===== src/rtl/sram_rr_arbiter.sv =====
// Two-requester round-robin arbiter sharing one single-port SRAM,
// with an optional bounded lock burst and registered read-data routing.
module sram_rr_arbiter #(
  parameter int AW        = 3,
  parameter int DW        = 8,
  parameter int MAX_BURST = 4
) (
  input  logic          clk,
  input  logic          rst,
  input  logic          a_req,
  input  logic          a_we,
  input  logic          a_lock,
  input  logic [AW-1:0] a_addr,
  input  logic [DW-1:0] a_wdata,
  output logic          a_gnt,
  output logic          a_rvalid,
  output logic [DW-1:0] a_rdata,
  input  logic          b_req,
  input  logic          b_we,
  input  logic          b_lock,
  input  logic [AW-1:0] b_addr,
  input  logic [DW-1:0] b_wdata,
  output logic          b_gnt,
  output logic          b_rvalid,
  output logic [DW-1:0] b_rdata,
  output logic          mem_wr_en,
  output logic [AW-1:0] mem_addr,
  output logic [DW-1:0] mem_din,
  input  logic [DW-1:0] mem_dout
);

  localparam int CW = $clog2(MAX_BURST + 1);

  localparam logic [1:0] OWN_NONE = 2'd0;
  localparam logic [1:0] OWN_A    = 2'd1;
  localparam logic [1:0] OWN_B    = 2'd2;

  localparam logic [0:0] LAST_A = 1'b0;
  localparam logic [0:0] LAST_B = 1'b1;

  logic [1:0]    owner_q, owner_d;
  logic [0:0]    last_q, last_d;
  logic [CW-1:0] cnt_q, cnt_d;
  logic          a_rvalid_q, b_rvalid_q;

  logic          any_gnt;
  logic          win_lock;
  logic [1:0]    win_own;
  logic [CW-1:0] cnt_inc;

  // Lock owner first, then round-robin against the last winner.
  always_comb begin
    a_gnt = 1'b0;
    b_gnt = 1'b0;
    if (!rst) begin
      if (owner_q == OWN_A && a_req) begin
        a_gnt = 1'b1;
      end else if (owner_q == OWN_B && b_req) begin
        b_gnt = 1'b1;
      end else if (a_req && b_req) begin
        a_gnt = (last_q == LAST_B);
        b_gnt = (last_q == LAST_A);
      end else begin
        a_gnt = a_req;
        b_gnt = b_req;
      end
    end
  end

  assign any_gnt = a_gnt | b_gnt;

  always_comb begin
    mem_wr_en = 1'b0;
    mem_addr  = '0;
    mem_din   = '0;
    if (a_gnt) begin
      mem_wr_en = a_we;
      mem_addr  = a_addr;
      mem_din   = a_wdata;
    end else if (b_gnt) begin
      mem_wr_en = b_we;
      mem_addr  = b_addr;
      mem_din   = b_wdata;
    end
  end

  assign win_lock = a_gnt ? a_lock : b_lock;
  assign win_own  = a_gnt ? OWN_A : OWN_B;
  assign cnt_inc  = (owner_q == win_own) ? cnt_q + CW'(1) : CW'(1);

  always_comb begin
    owner_d = owner_q;
    cnt_d   = cnt_q;
    last_d  = last_q;
    if (any_gnt) begin
      last_d = a_gnt ? LAST_A : LAST_B;
      if (win_lock && cnt_inc < CW'(MAX_BURST)) begin
        owner_d = win_own;
        cnt_d   = cnt_inc;
      end else begin
        owner_d = OWN_NONE;
        cnt_d   = '0;
      end
    end else if (owner_q != OWN_NONE) begin
      // No grant while owned means the owner stopped requesting.
      owner_d = OWN_NONE;
      cnt_d   = '0;
    end
  end

  always_ff @(posedge clk) begin
    if (rst) begin
      owner_q    <= OWN_NONE;
      last_q     <= LAST_B;
      cnt_q      <= '0;
      a_rvalid_q <= 1'b0;
      b_rvalid_q <= 1'b0;
    end else begin
      owner_q    <= owner_d;
      last_q     <= last_d;
      cnt_q      <= cnt_d;
      a_rvalid_q <= a_gnt & ~a_we;
      b_rvalid_q <= b_gnt & ~b_we;
    end
  end

  assign a_rvalid = a_rvalid_q;
  assign b_rvalid = b_rvalid_q;
  assign a_rdata  = a_rvalid_q ? mem_dout : '0;
  assign b_rdata  = b_rvalid_q ? mem_dout : '0;

endmodule


===== config.mk =====
export PLATFORM = ihp-sg13g2
export DESIGN_NAME = sram_rr_arbiter
export DESIGN_NICKNAME = d
export VERILOG_FILES = /design/src/rtl/sram_rr_arbiter.sv
export SDC_FILE = /design/constraint.sdc
export NUM_CORES = 1
export LEC_CHECK = 0
export ABC_AREA = 1
export BUFFER_PORTS_ARGS = -buffer_cell sg13g2_buf_2
export CAP_MARGIN = 40
export CELL_PAD_IN_SITES_DETAIL_PLACEMENT = 1
export CELL_PAD_IN_SITES_GLOBAL_PLACEMENT = 2
export CORE_MARGIN = 22
export CORE_UTILIZATION = 17
export DETAILED_ROUTE_END_ITERATION = 8
export PLACE_DENSITY = 0.85
export RECOVER_POWER = 50
export SETUP_SLACK_MARGIN = 0.2
export SYNTH_ARGS = -nofsm -noshare
export SYNTH_HDL_FRONTEND = slang
export SYNTH_SLANG_ARGS = --single-unit

===== constraint.sdc =====
create_clock -name clk -period 0.95 [get_ports clk]
set_input_delay 0.095 -clock clk [delete_from_list [all_inputs] [get_ports clk]]
set_output_delay 0.095 -clock clk [all_outputs]
set_load 0.02 [all_outputs]

# Yosys cells after proc, flatten, opt, wreduce, memory -nomap -nowiden
# Index checks and enable logic that the tools add are counted.
# classes
addsub	1
mul	0
n_div	0
order_cmp	1
eq_ne	3
n_shift	0
mux	26
bitwise_logic	6
reduce_logical	6
# ops
operator	count
8-bit two-way mux	4
3-bit two-way mux	6
1-bit two-way mux	12
2-bit two-way mux	4
1-bit logical AND	4
2-bit nonzero test	2
3-bit by 1-bit adder with 3-bit output, second input constant	1
3-bit less-than comparator, second input constant	1
1-bit NOT	3
1-bit AND	2
2-bit by 1-bit == test with 1-bit output, second input constant	1
2-bit == test	1
2-bit == test, second input constant	1
1-bit OR	1
# word_totals
regBits	8
latch_bits	0
ram_bits	0
romBits	0
input_bits	38
output_inout_bits	32
memories	0

# Longest topological paths before layout
# Gate-level depths: netlist (run 1).
# logic_depth
ltp_word	12
ltp_mapped	12
mapped_depth_nobuf	11

# Worst setup path before layout (run 1)
# Ideal clock, no wire load.
# synth_path
kind	reg2out
startpoint	register owner_q[1]
endpoint	output port mem_addr[0]
arrival_ns	0.890
setup_slack_ns	-0.035
stages_incl_launch_ff	8
n_path_buf	1
cell_sequence	dfrbpq_1 -> nand2_2 -> nand2_2 -> nand3_1 -> inv_1 -> buf_4 -> nand2_1 -> o21ai_1
# synth_via
elab_chain_len	7
word_cells_on_any_way	12
classes_between	eq/ne (2); mux (8); reduce/logical (2)
# synth_lines
element	line_no	source
start: declaration	41	logic [1:0] owner_q, owner_d;
start signal: assignment	119	owner_q <= owner_d;
2-bit == test	58	end else if (owner_q == OWN_B && b_req) begin
1-bit logical AND	58	
1-bit two-way mux	58	
1-bit two-way mux (*)	56	if (owner_q == OWN_A && a_req) begin
1-bit two-way mux (*)	55	if (!rst) begin
net b_gnt	23	output logic b_gnt,
3-bit two-way mux (*)	80	end else if (b_gnt) begin
3-bit two-way mux (*)	76	if (a_gnt) begin
end: declaration	27	output logic [AW-1:0] mem_addr,
# The timed path passes the listed nets; every way through them passes the cells marked *.

# Worst setup path in the final report (run 1)
# layout_path
startpoint	register owner_q[1]
endpoint	output port mem_din[1]
# layout_via
elab_chain_len	7
word_cells_on_any_way	12
classes_between	eq/ne (2); mux (8); reduce/logical (2)
# layout_lines
element	line_no	source
2-bit == test	58	
1-bit logical AND	58	
1-bit two-way mux	58	
1-bit two-way mux	56	
1-bit two-way mux	55	
8-bit two-way mux	80	
8-bit two-way mux (*)	76	
end: declaration	28	output logic [DW-1:0] mem_din,
# Mark *: on every way between the ends. The rest lies on a longest branch, timed or not.

==> run summary, run 1 <==
status = finished with violations
failing checks = setup timing
Synth area leader = dfrbpq_1
Max Clock Freq = 825 MHz
P_leak = 0.272 uW
largest net degree at the start of global routing = 9
Least-Margin Pin Slew = 0.162 ns
Reg2Reg Launch Point = owner_q[0]$_SDFFE_PP0P_
CP endpoint = mem_din[1]
Final ANT Viol Nets = 0
Bufs and invs on worst path = 4
n_taps = 0
drt via density = 4.42
Die ar. = 17000 um2
Worst R2R End = cnt_q[1]$_SDFFE_PP0P_
multi-input logic area = 726 um2
vias in the first global route = 1128
worst skew pair latency = 0.17 ns
clock root cell = buf_4
Max stage delay on crit path = 0.20 ns
Synth area leaders = dfrbpq_1 (27%), nand2_1 (21%), inv_1 (15%)
Cells after Synth = 128
number of max-cap violations = 0
relative slew slack = 0.935
Final min period = 1.21 ns
diodes inserted = 0
Max IR drop VDD = 4450 uV
final-report max-slew violation count = 0
global-route wire length before repair = 7960 um
gpl congestion = 0.592
Max H-tree Level = 1
Pwr Density = 390 nW/um2
Fillers = 573
Distinct cells, synth = 18
# hold bufs at CTS = 0
initial antenna violation count = 0
Netlist Area Pre-Place = 1270 um2
startpoint types = flop
core region area = 7150 um2
worst hold-check path type = primary input to flop
clk buf depth = 2
synth warn = 1
commonest non-fill, non-tap cell in the layout = buf_2
Critical Path Stages = 8
worst path cell trace = inv_2 > nand3_1 > nand3_1 > nand2_2 > buf_8 > buf_16 > o21ai_1 > buf_2
Hold Slack = 0.0539 ns
WL/cell = 23.1 um
CP Launch Point = owner_q[1]$_SDFFE_PP0P_
chip height = 130 um
vias = 1088
skew final = 0.00407 ns
Top delay family on crit path = buffers and inverters
final net count = 285
DRC Markers = 0
CTS tree = built
most frequent cells in the layout = buf_2 (62), buf_1 (29), inv_1 (27)
Clock Sinks = 7
Req. time, crit path = 0.85 ns
DRT Wirelength = 5690 um
Period Utilization, post-route = 1.28
CP Capture Type = output port
Reg area = 348 um2
Avg Cell Area, Syn = 9.91 um2
Worst R2R Path Depth = 12
initial DRC count = 86
final setup vio count = 19
critical path class = flop to output port
GRT overflow = 0
global router's overall resource usage = 0.0425
part of the Yosys area used for sequential elements = 0.270
Data arrival, critical path = 1.12 ns
TritonCTS Buffers = 3
post-DP HPWL = 4410 um
Yosys reg bits = 7
RSZ-0062 raised after global routing = true
setup ws final = -0.263 ns
max-fanout violation count = 0
r2r setup slk = -0.23 ns
Port Buffers = 69
Reg clk slew, reported paths = 0.04 ns
final hold vios = 0
area delta synth->final = 116%
Worst path most repeated cell = nand3_1
IO Pins = 70
share of cells above drive strength 1 = 0.504
Place WS = -0.132 ns
placement row count = 22
CP Max Fanout = 8
Initial Util = 0.178
DR pass1 iterations = 4
critical-path cell with the highest stage delay = dfrbpq_2
Synth top area share = 0.270
Chip Width = 130 um
==> cell families (layout without fill, tap and decap cells) <==
group / Yosys count / in the layout / share of synthesized area
simple gates: 63 / 63 / 0.403
buf+inv: 41 / 153 / 0.202
compound gates: 15 / 15 / 0.107
flops: 7 / 7 / 0.270
other cells: 1 / 7 / 0.00572
xor+xnor: 1 / 1 / 0.0114
==> per-layer routing <==
layer	global-route usage	wire length, um	share of wire
Metal5	0	0	0
Metal4	0	49	0.0086
Metal3	0.0742	2590	0.45
Metal2	0.0983	3050	0.54
==> flip-flops by register name (all words and copies together) (netlist names) <==
| name | count |
|---|---|
| cnt_q | 2 |
| last_q | 1 |
| b_rvalid | 1 |
| owner_q | 2 |
| a_rvalid | 1 |
==> report_power, final <==
part | switching, uW | total (uW) | internal [uW]
registers | 7.58 | 423 | 416
logic | 207 | 447 | 240
clock network | 81.0 | 200 | 119
total | 296 | 1070 | 774
==> how the worst min path moves through the flow <==
stage / from / to / slack [ns] / depth (start not counted)
after detailed placement: a_we / a_rvalid$_SDFF_PP0_ / 0.23 / 2
after global routing: a_we / a_rvalid$_SDFF_PP0_ / 0.05 / 2
after CTS: a_we / a_rvalid$_SDFF_PP0_ / 0.06 / 2
final: a_we / a_rvalid$_SDFF_PP0_ / 0.05 / 2
after global placement: a_we / a_rvalid$_SDFF_PP0_ / 0.22 / 2
after floorplan: a_we / a_rvalid$_SDFF_PP0_ / 0.15 / 1
==> stage by stage <==
step	cells	total power, uW	util	cell area (um2)	TNS (ns)
after global placement	224	728	0.296	2120	-0.968
final	246	1070	0.384	2750	-4.19
after global routing	246	1130	0.384	2750	-5.89
after detailed placement	224	734	0.296	2120	-1.63
after CTS	242	996	0.343	2450	-2.97
after floorplan	134	577	-	1340	0
==> worst register-to-register path, stage by stage, from the launching register on <==
cell and delay, ns:
dfrbpq_2 0.20, inv_2 0.04, nand2_2 0.05, nand2_2 0.05, nand3_1 0.12, nand2_2 0.09, buf_1 0.08, buf_2 0.08
nand2_2 0.06, nor3_2 0.10, nand2_1 0.07, nor2b_1 0.08, nor2_1 0.05
==> area by class of cell <==
type,instances,share of cell area
Tie cell,7,0.0185
Clock buffer,3,0.0159
Sequential cell,7,0.127
Multi-Input combinational cell,79,0.264
Clock inverter,1,0.00198
Timing Repair Buffer,111,0.485
Inverter,38,0.0872
==> timing repair <==
action                                  CTS  global route
endpoints found under the setup margin   33            34
pin swaps                                 3            10
gates resized for setup                  26            44
setup buffers                            14             4
==> synthesized netlist by cell type <==
library cell	instances
nand2_1	37
inv_1	36
o21ai_1	13
nor2_1	8
dfrbpq_1	7
nand2_2	6
nand3_1	6
nor2b_1	3
a21oi_1	2
inv_2	2
and2_1	1
and3_1	1
buf_1	1
buf_4	1
buf_8	1
nor3_2	1
tiehi	1
xnor2_1	1
(Power assumes the default switching activity.)
==> run 2, diff against run 1 <==
--- a/config.mk
+++ b/config.mk
@@ -5,7 +5,6 @@
 export SDC_FILE = /design/constraint.sdc
 export NUM_CORES = 1
 export LEC_CHECK = 0
-export ABC_AREA = 1
 export BUFFER_PORTS_ARGS = -buffer_cell sg13g2_buf_2
 export CAP_MARGIN = 40
 export CELL_PAD_IN_SITES_DETAIL_PLACEMENT = 1
@@ -13,9 +12,10 @@
 export CORE_MARGIN = 22
 export CORE_UTILIZATION = 17
 export DETAILED_ROUTE_END_ITERATION = 8
-export PLACE_DENSITY = 0.85
+export PLACE_DENSITY = 0.83
 export RECOVER_POWER = 50
 export SETUP_SLACK_MARGIN = 0.2
+export SLEW_MARGIN = 10
 export SYNTH_ARGS = -nofsm -noshare
 export SYNTH_HDL_FRONTEND = slang
 export SYNTH_SLANG_ARGS = --single-unit
==> run summary, run 2 <==
Hold Slack = 0.0590 ns
Port Buffers = 69
Max stage delay on crit path = 0.21 ns
sequential share of power = 0.426
gpl congestion = 0.583
P_leak = 0.258 uW
vias in the first global route = 987
clock root cell = buf_4
Avg Cell Area, Syn = 12.6 um2
Final min period = 1.20 ns
WL/cell = 28.6 um
Top delay family on crit path = simple AND/OR/NAND/NOR gates
final net count = 240
CTS tree = built
chip height = 127 um
placement row count = 21
post-DP HPWL = 4430 um
vias = 942
Clock Sinks = 7
n_taps = 0
core region area = 6550 um2
number of max-cap violations = 0
largest registers = cnt_q: 2 flops, owner_q: 2 flops
global-route wire length before repair = 7660 um
most frequent cells in the layout = buf_2 (44), buf_1 (30), buf_8 (29)
GRT overflow = 0
Synth area leaders = dfrbpq_1 (30%), and2_1 (15%), a22oi_1 (14%)
DR pass1 iterations = 3
ys flop type = dfrbpq_1
CP Max Fanout = 8
setup TNS = -3.38 ns
worst path cell trace = nand2b_1 > a22oi_1 > and3_2 > buf_8 > a22oi_1 > inv_2 > buf_8
CP Capture Type = output port
commonest non-fill, non-tap cell in the layout = buf_2
Least-Margin Pin Slew = 0.193 ns
setup ws final = -0.248 ns
Yosys reg bits = 7
switching share of power = 0.243
Period Utilization, post-route = 1.26
Post-synth top cells = and2_1 (19), inv_1 (17), a22oi_1 (15)
IO Pins = 70
Synth top area share = 0.295
area delta synth->final = 117%
critical path class = flop to output port
Data arrival, critical path = 1.10 ns
relative slew slack = 0.923
final-report max-slew violation count = 0
Reg clk slew, reported paths = 0.04 ns
worst skew pair latency = 0.16 ns
initial antenna violation count = 0
Distinct cells, synth = 20
Req. time, crit path = 0.85 ns
largest net degree at the start of global routing = 9
Fillers = 499
worst hold-check path type = primary input to flop
Cells after Synth = 92
most common cell in the netlist = and2_1
Pwr Density = 392 nW/um2
startpoint types = flop
TritonCTS Buffers = 3
Netlist Area Pre-Place = 1160 um2
DRT Wirelength = 5750 um
Internal Power = 748 uW
final setup vio count = 19
Logic pwr share = 0.376
Final Non-Filler Cells = 201
RSZ-0062 raised after global routing = true
Clock power frac = 0.197
share of cells above drive strength 1 = 0.502
placed cells = 180
failing checks = setup timing
synth warn = 1
status = finished with violations
Synth area leader = dfrbpq_1
Max IR drop VDD = 4720 uV
clk buf depth = 2
Bufs and invs on worst path = 3
Max Clock Freq = 835 MHz
global router's overall resource usage = 0.0454
Final ANT Viol Nets = 0
max-fanout violation count = 0
Chip Width = 127 um
# hold bufs at CTS = 0
Die ar. = 16000 um2
skew final = 0.000791 ns
final hold vios = 0
DRC Markers = 0
Util after Layout = 0.385
initial DRC count = 51
Initial Util = 0.177
critical-path cell with the highest stage delay = dfrbpq_2
drt via density = 4.69
diodes inserted = 0
NetSw = 240 uW
Max H-tree Level = 1
part of the Yosys area used for sequential elements = 0.295
[run 2: power by group through the flow]
stage                     clock network (uW)  logic (uW)  registers [uW]
final                                    195         372             422
after global routing                     211         394             423
after CTS                                199         350             420
after detailed placement                   0         256             423
after global placement                     0         253             422
after floorplan                            0         136             425
[run 2: cell families (layout without fill, tap and decap cells)]
logic type | Yosys count | count (layout) | share of synthesized area
AND/OR/NAND/NOR | 38 | 38 | 0.306
AO/OA/AOI/OAI | 24 | 24 | 0.223
buffers and inverters | 21 | 124 | 0.153
flip-flops | 7 | 7 | 0.295
other | 1 | 7 | 0.00625
multiplexers | 1 | 1 | 0.0156
[run 2: path summary, 6_finish.rpt]
kind                            from                    end  slack, ns  cells past startpoint
max          owner_q[0]$_SDFFE_PP0P_            mem_addr[0]      -0.25                      7
max reg2reg  owner_q[1]$_SDFFE_PP0P_  cnt_q[0]$_SDFFE_PP0P_      -0.14                      8
min                             b_we    b_rvalid$_SDFF_PP0_       0.06                      2
min reg2reg    cnt_q[0]$_SDFFE_PP0P_  cnt_q[0]$_SDFFE_PP0P_       0.32                      2
[run 2: layout make-up]
class	instances	area (um2)	area share
clock buffer	3	43.5	0.0173
tie	7	50.8	0.0201
multi-input combinational	63	659	0.261
clock inverter	1	5.44	0.00216
timing repair buffer	103	1300	0.516
sequential	7	348	0.138
inverter	17	114	0.0453
[run 2: repair_timing]
| item | in CTS | in global routing |
|---|---|---|
| setup buffers | 9 | 8 |
| pin swaps | 17 | 14 |
| setup endpoints to repair | 33 | 34 |
| gates resized for setup | 34 | 13 |
[run 2: routing by layer]
metal	vias to the layer above	global-route usage	routed length, um
Metal4	0	0	13
Metal5	-	0	0
Metal1	523	-	-
Metal3	4	0.0568	1950
Metal2	415	0.135	3800
[run 2: stage by stage]
step / total power, uW / setup WS, ns / cell area [um2]
after detailed placement: 678 / -0.0857 / 1930
final: 989 / -0.248 / 2520
after floorplan: 561 / 0.0460 / 1270
after global routing: 1030 / -0.287 / 2520
after global placement: 675 / -0.0270 / 1930
after CTS: 969 / -0.198 / 2390
==> run 3, diff against run 2 <==
--- a/config.mk
+++ b/config.mk
@@ -5,8 +5,8 @@
 export SDC_FILE = /design/constraint.sdc
 export NUM_CORES = 1
 export LEC_CHECK = 0
-export BUFFER_PORTS_ARGS = -buffer_cell sg13g2_buf_2
-export CAP_MARGIN = 40
+export BUFFER_PORTS_ARGS = -buffer_cell sg13g2_buf_4
+export CAP_MARGIN = 20
 export CELL_PAD_IN_SITES_DETAIL_PLACEMENT = 1
 export CELL_PAD_IN_SITES_GLOBAL_PLACEMENT = 2
 export CORE_MARGIN = 22
==> run summary, run 3 (synthesized netlist as in run 2, its figures left out) <==
most frequent cells in the layout = buf_4 (50), buf_8 (23), buf_1 (22)
relative slew slack = 0.932
sequential share of power = 0.412
Hold Slack = 0.0589 ns
Req. time, crit path = 0.85 ns
GRT overflow = 0
Least-Margin Pin Slew = 0.171 ns
placement row count = 21
Clock Sinks = 7
Worst path most repeated cell = a22oi_1
drt via density = 5.07
Top delay family on crit path = buffers and inverters
global-route wire length before repair = 7960 um
RSZ-0062 raised after global routing = true
final net count = 235
switching share of power = 0.238
# hold bufs at CTS = 0
worst path cell trace = buf_2 > nor2b_2 > a22oi_1 > and2_2 > buf_4 > a22oi_1 > inv_2 > buf_8
Clock power frac = 0.190
diodes inserted = 0
initial antenna violation count = 0
core region area = 6550 um2
chip height = 127 um
number of max-cap violations = 0
NetSw = 242 uW
vias in the first global route = 1014
area delta synth->final = 132%
critical-path cell with the highest stage delay = dfrbpq_2
Initial Util = 0.177
Die ar. = 16000 um2
Chip Width = 127 um
WHS Path Cells = 2
Critical Path Stages = 8
Finished Cell Area = 2690 um2
Max IR drop VDD = 3500 uV
Reg clk slew, reported paths = 0.04 ns
Internal Power = 775 uW
final setup vio count = 19
initial DRC count = 53
TritonCTS Buffers = 3
DRT Wirelength = 6000 um
skew final = 0.00112 ns
Period Utilization, post-route = 1.29
CP Capture Type = output port
max-fanout violation count = 0
DRC Markers = 0
Port Buffers = 69
largest registers = cnt_q: 2 flops, owner_q: 2 flops
failing checks = setup timing
post-DP HPWL = 4960 um
WL/cell = 30.6 um
clock root cell = buf_4
CTS tree = built
vias = 994
CP Max Fanout = 7
Worst R2R Path Depth = 8
startpoint types = flop
worst hold-check path type = primary input to flop
Final min period = 1.23 ns
Logic pwr share = 0.399
Max stage delay on crit path = 0.21 ns
Bufs and invs on worst path = 4
final hold vios = 0
P_leak = 0.254 uW
Final ANT Viol Nets = 0
worst skew pair latency = 0.16 ns
Data arrival, critical path = 1.13 ns
commonest non-fill, non-tap cell in the layout = buf_4
Pwr Density = 378 nW/um2
final-report max-slew violation count = 0
DR pass1 iterations = 4
setup ws final = -0.277 ns
gpl congestion = 0.579
status = finished with violations
global router's overall resource usage = 0.0470
IO Pins = 70
share of cells above drive strength 1 = 0.515
critical path class = flop to output port
Max Clock Freq = 815 MHz
clk buf depth = 2
largest net degree at the start of global routing = 9
n_taps = 0
Max H-tree Level = 1
Fillers = 475
DP Area = 2300 um2
==> run 3: path summary, 6_finish.rpt <==
check,start,end,slack (ns)
worst max register to register,owner_q[0]$_SDFFE_PP0P_,owner_q[1]$_SDFFE_PP0P_,-0.19
worst max-delay path,owner_q[0]$_SDFFE_PP0P_,mem_addr[1],-0.28
worst min-delay path,a_we,a_rvalid$_SDFF_PP0_,0.06
worst min register to register,cnt_q[1]$_SDFFE_PP0P_,cnt_q[1]$_SDFFE_PP0P_,0.33
==> run 3: power groups by stage <==
stage / Combinational [uW] / Sequential, uW / Clock [uW]
2_1_floorplan: 136 / 425 / 0
3_3_place_gp: 312 / 422 / 0
3_5_place_dp: 319 / 423 / 0
4_1_cts: 383 / 421 / 201
5_1_grt: 427 / 419 / 213
6_report: 405 / 419 / 193
==> run 3: metrics by stage <==
| stage | utilization | power, uW | setup WS, ns | std cells | TNS [ns] |
|---|---|---|---|---|---|
| 5_1_grt | 0.411 | 1060 | -0.322 | 196 | -4.90 |
| 3_5_place_dp | 0.351 | 742 | -0.0854 | 180 | -0.786 |
| 2_1_floorplan | - | 561 | 0.0460 | 98 | 0 |
| 6_report | 0.411 | 1020 | -0.277 | 196 | -3.85 |
| 3_3_place_gp | 0.351 | 734 | -0.0277 | 180 | -0.179 |
| 4_1_cts | 0.397 | 1000 | -0.208 | 191 | -2.85 |
==> run 3: timing repair <==
item / 4_1_cts / 5_1_grt
gates cloned: 0 / 0
resized for setup: 29 / 17
pin swaps: 13 / 12
setup buffers: 7 / 5
setup endpoints to repair: 35 / 32
==> run 3: routing by layer <==
layer	track usage	wire length, um	vias to the layer above	part of all wire
Metal1	-	-	517	-
Metal2	0.136	3890	461	0.65
Metal5	0	0	-	0
Metal4	0	88	0	0.015
Metal3	0.0617	2030	16	0.34
==> run 3: final cells by class <==
type	instances	area [um2]	area share
clock buffers	3	43.5	0.0162
clock inverters	1	5.44	0.00202
flip-flops and latches	7	347	0.129
repair buffers	98	1480	0.548
tie cells	7	50.8	0.0189
inverters	17	114	0.0425
multi-input cells	63	655	0.243
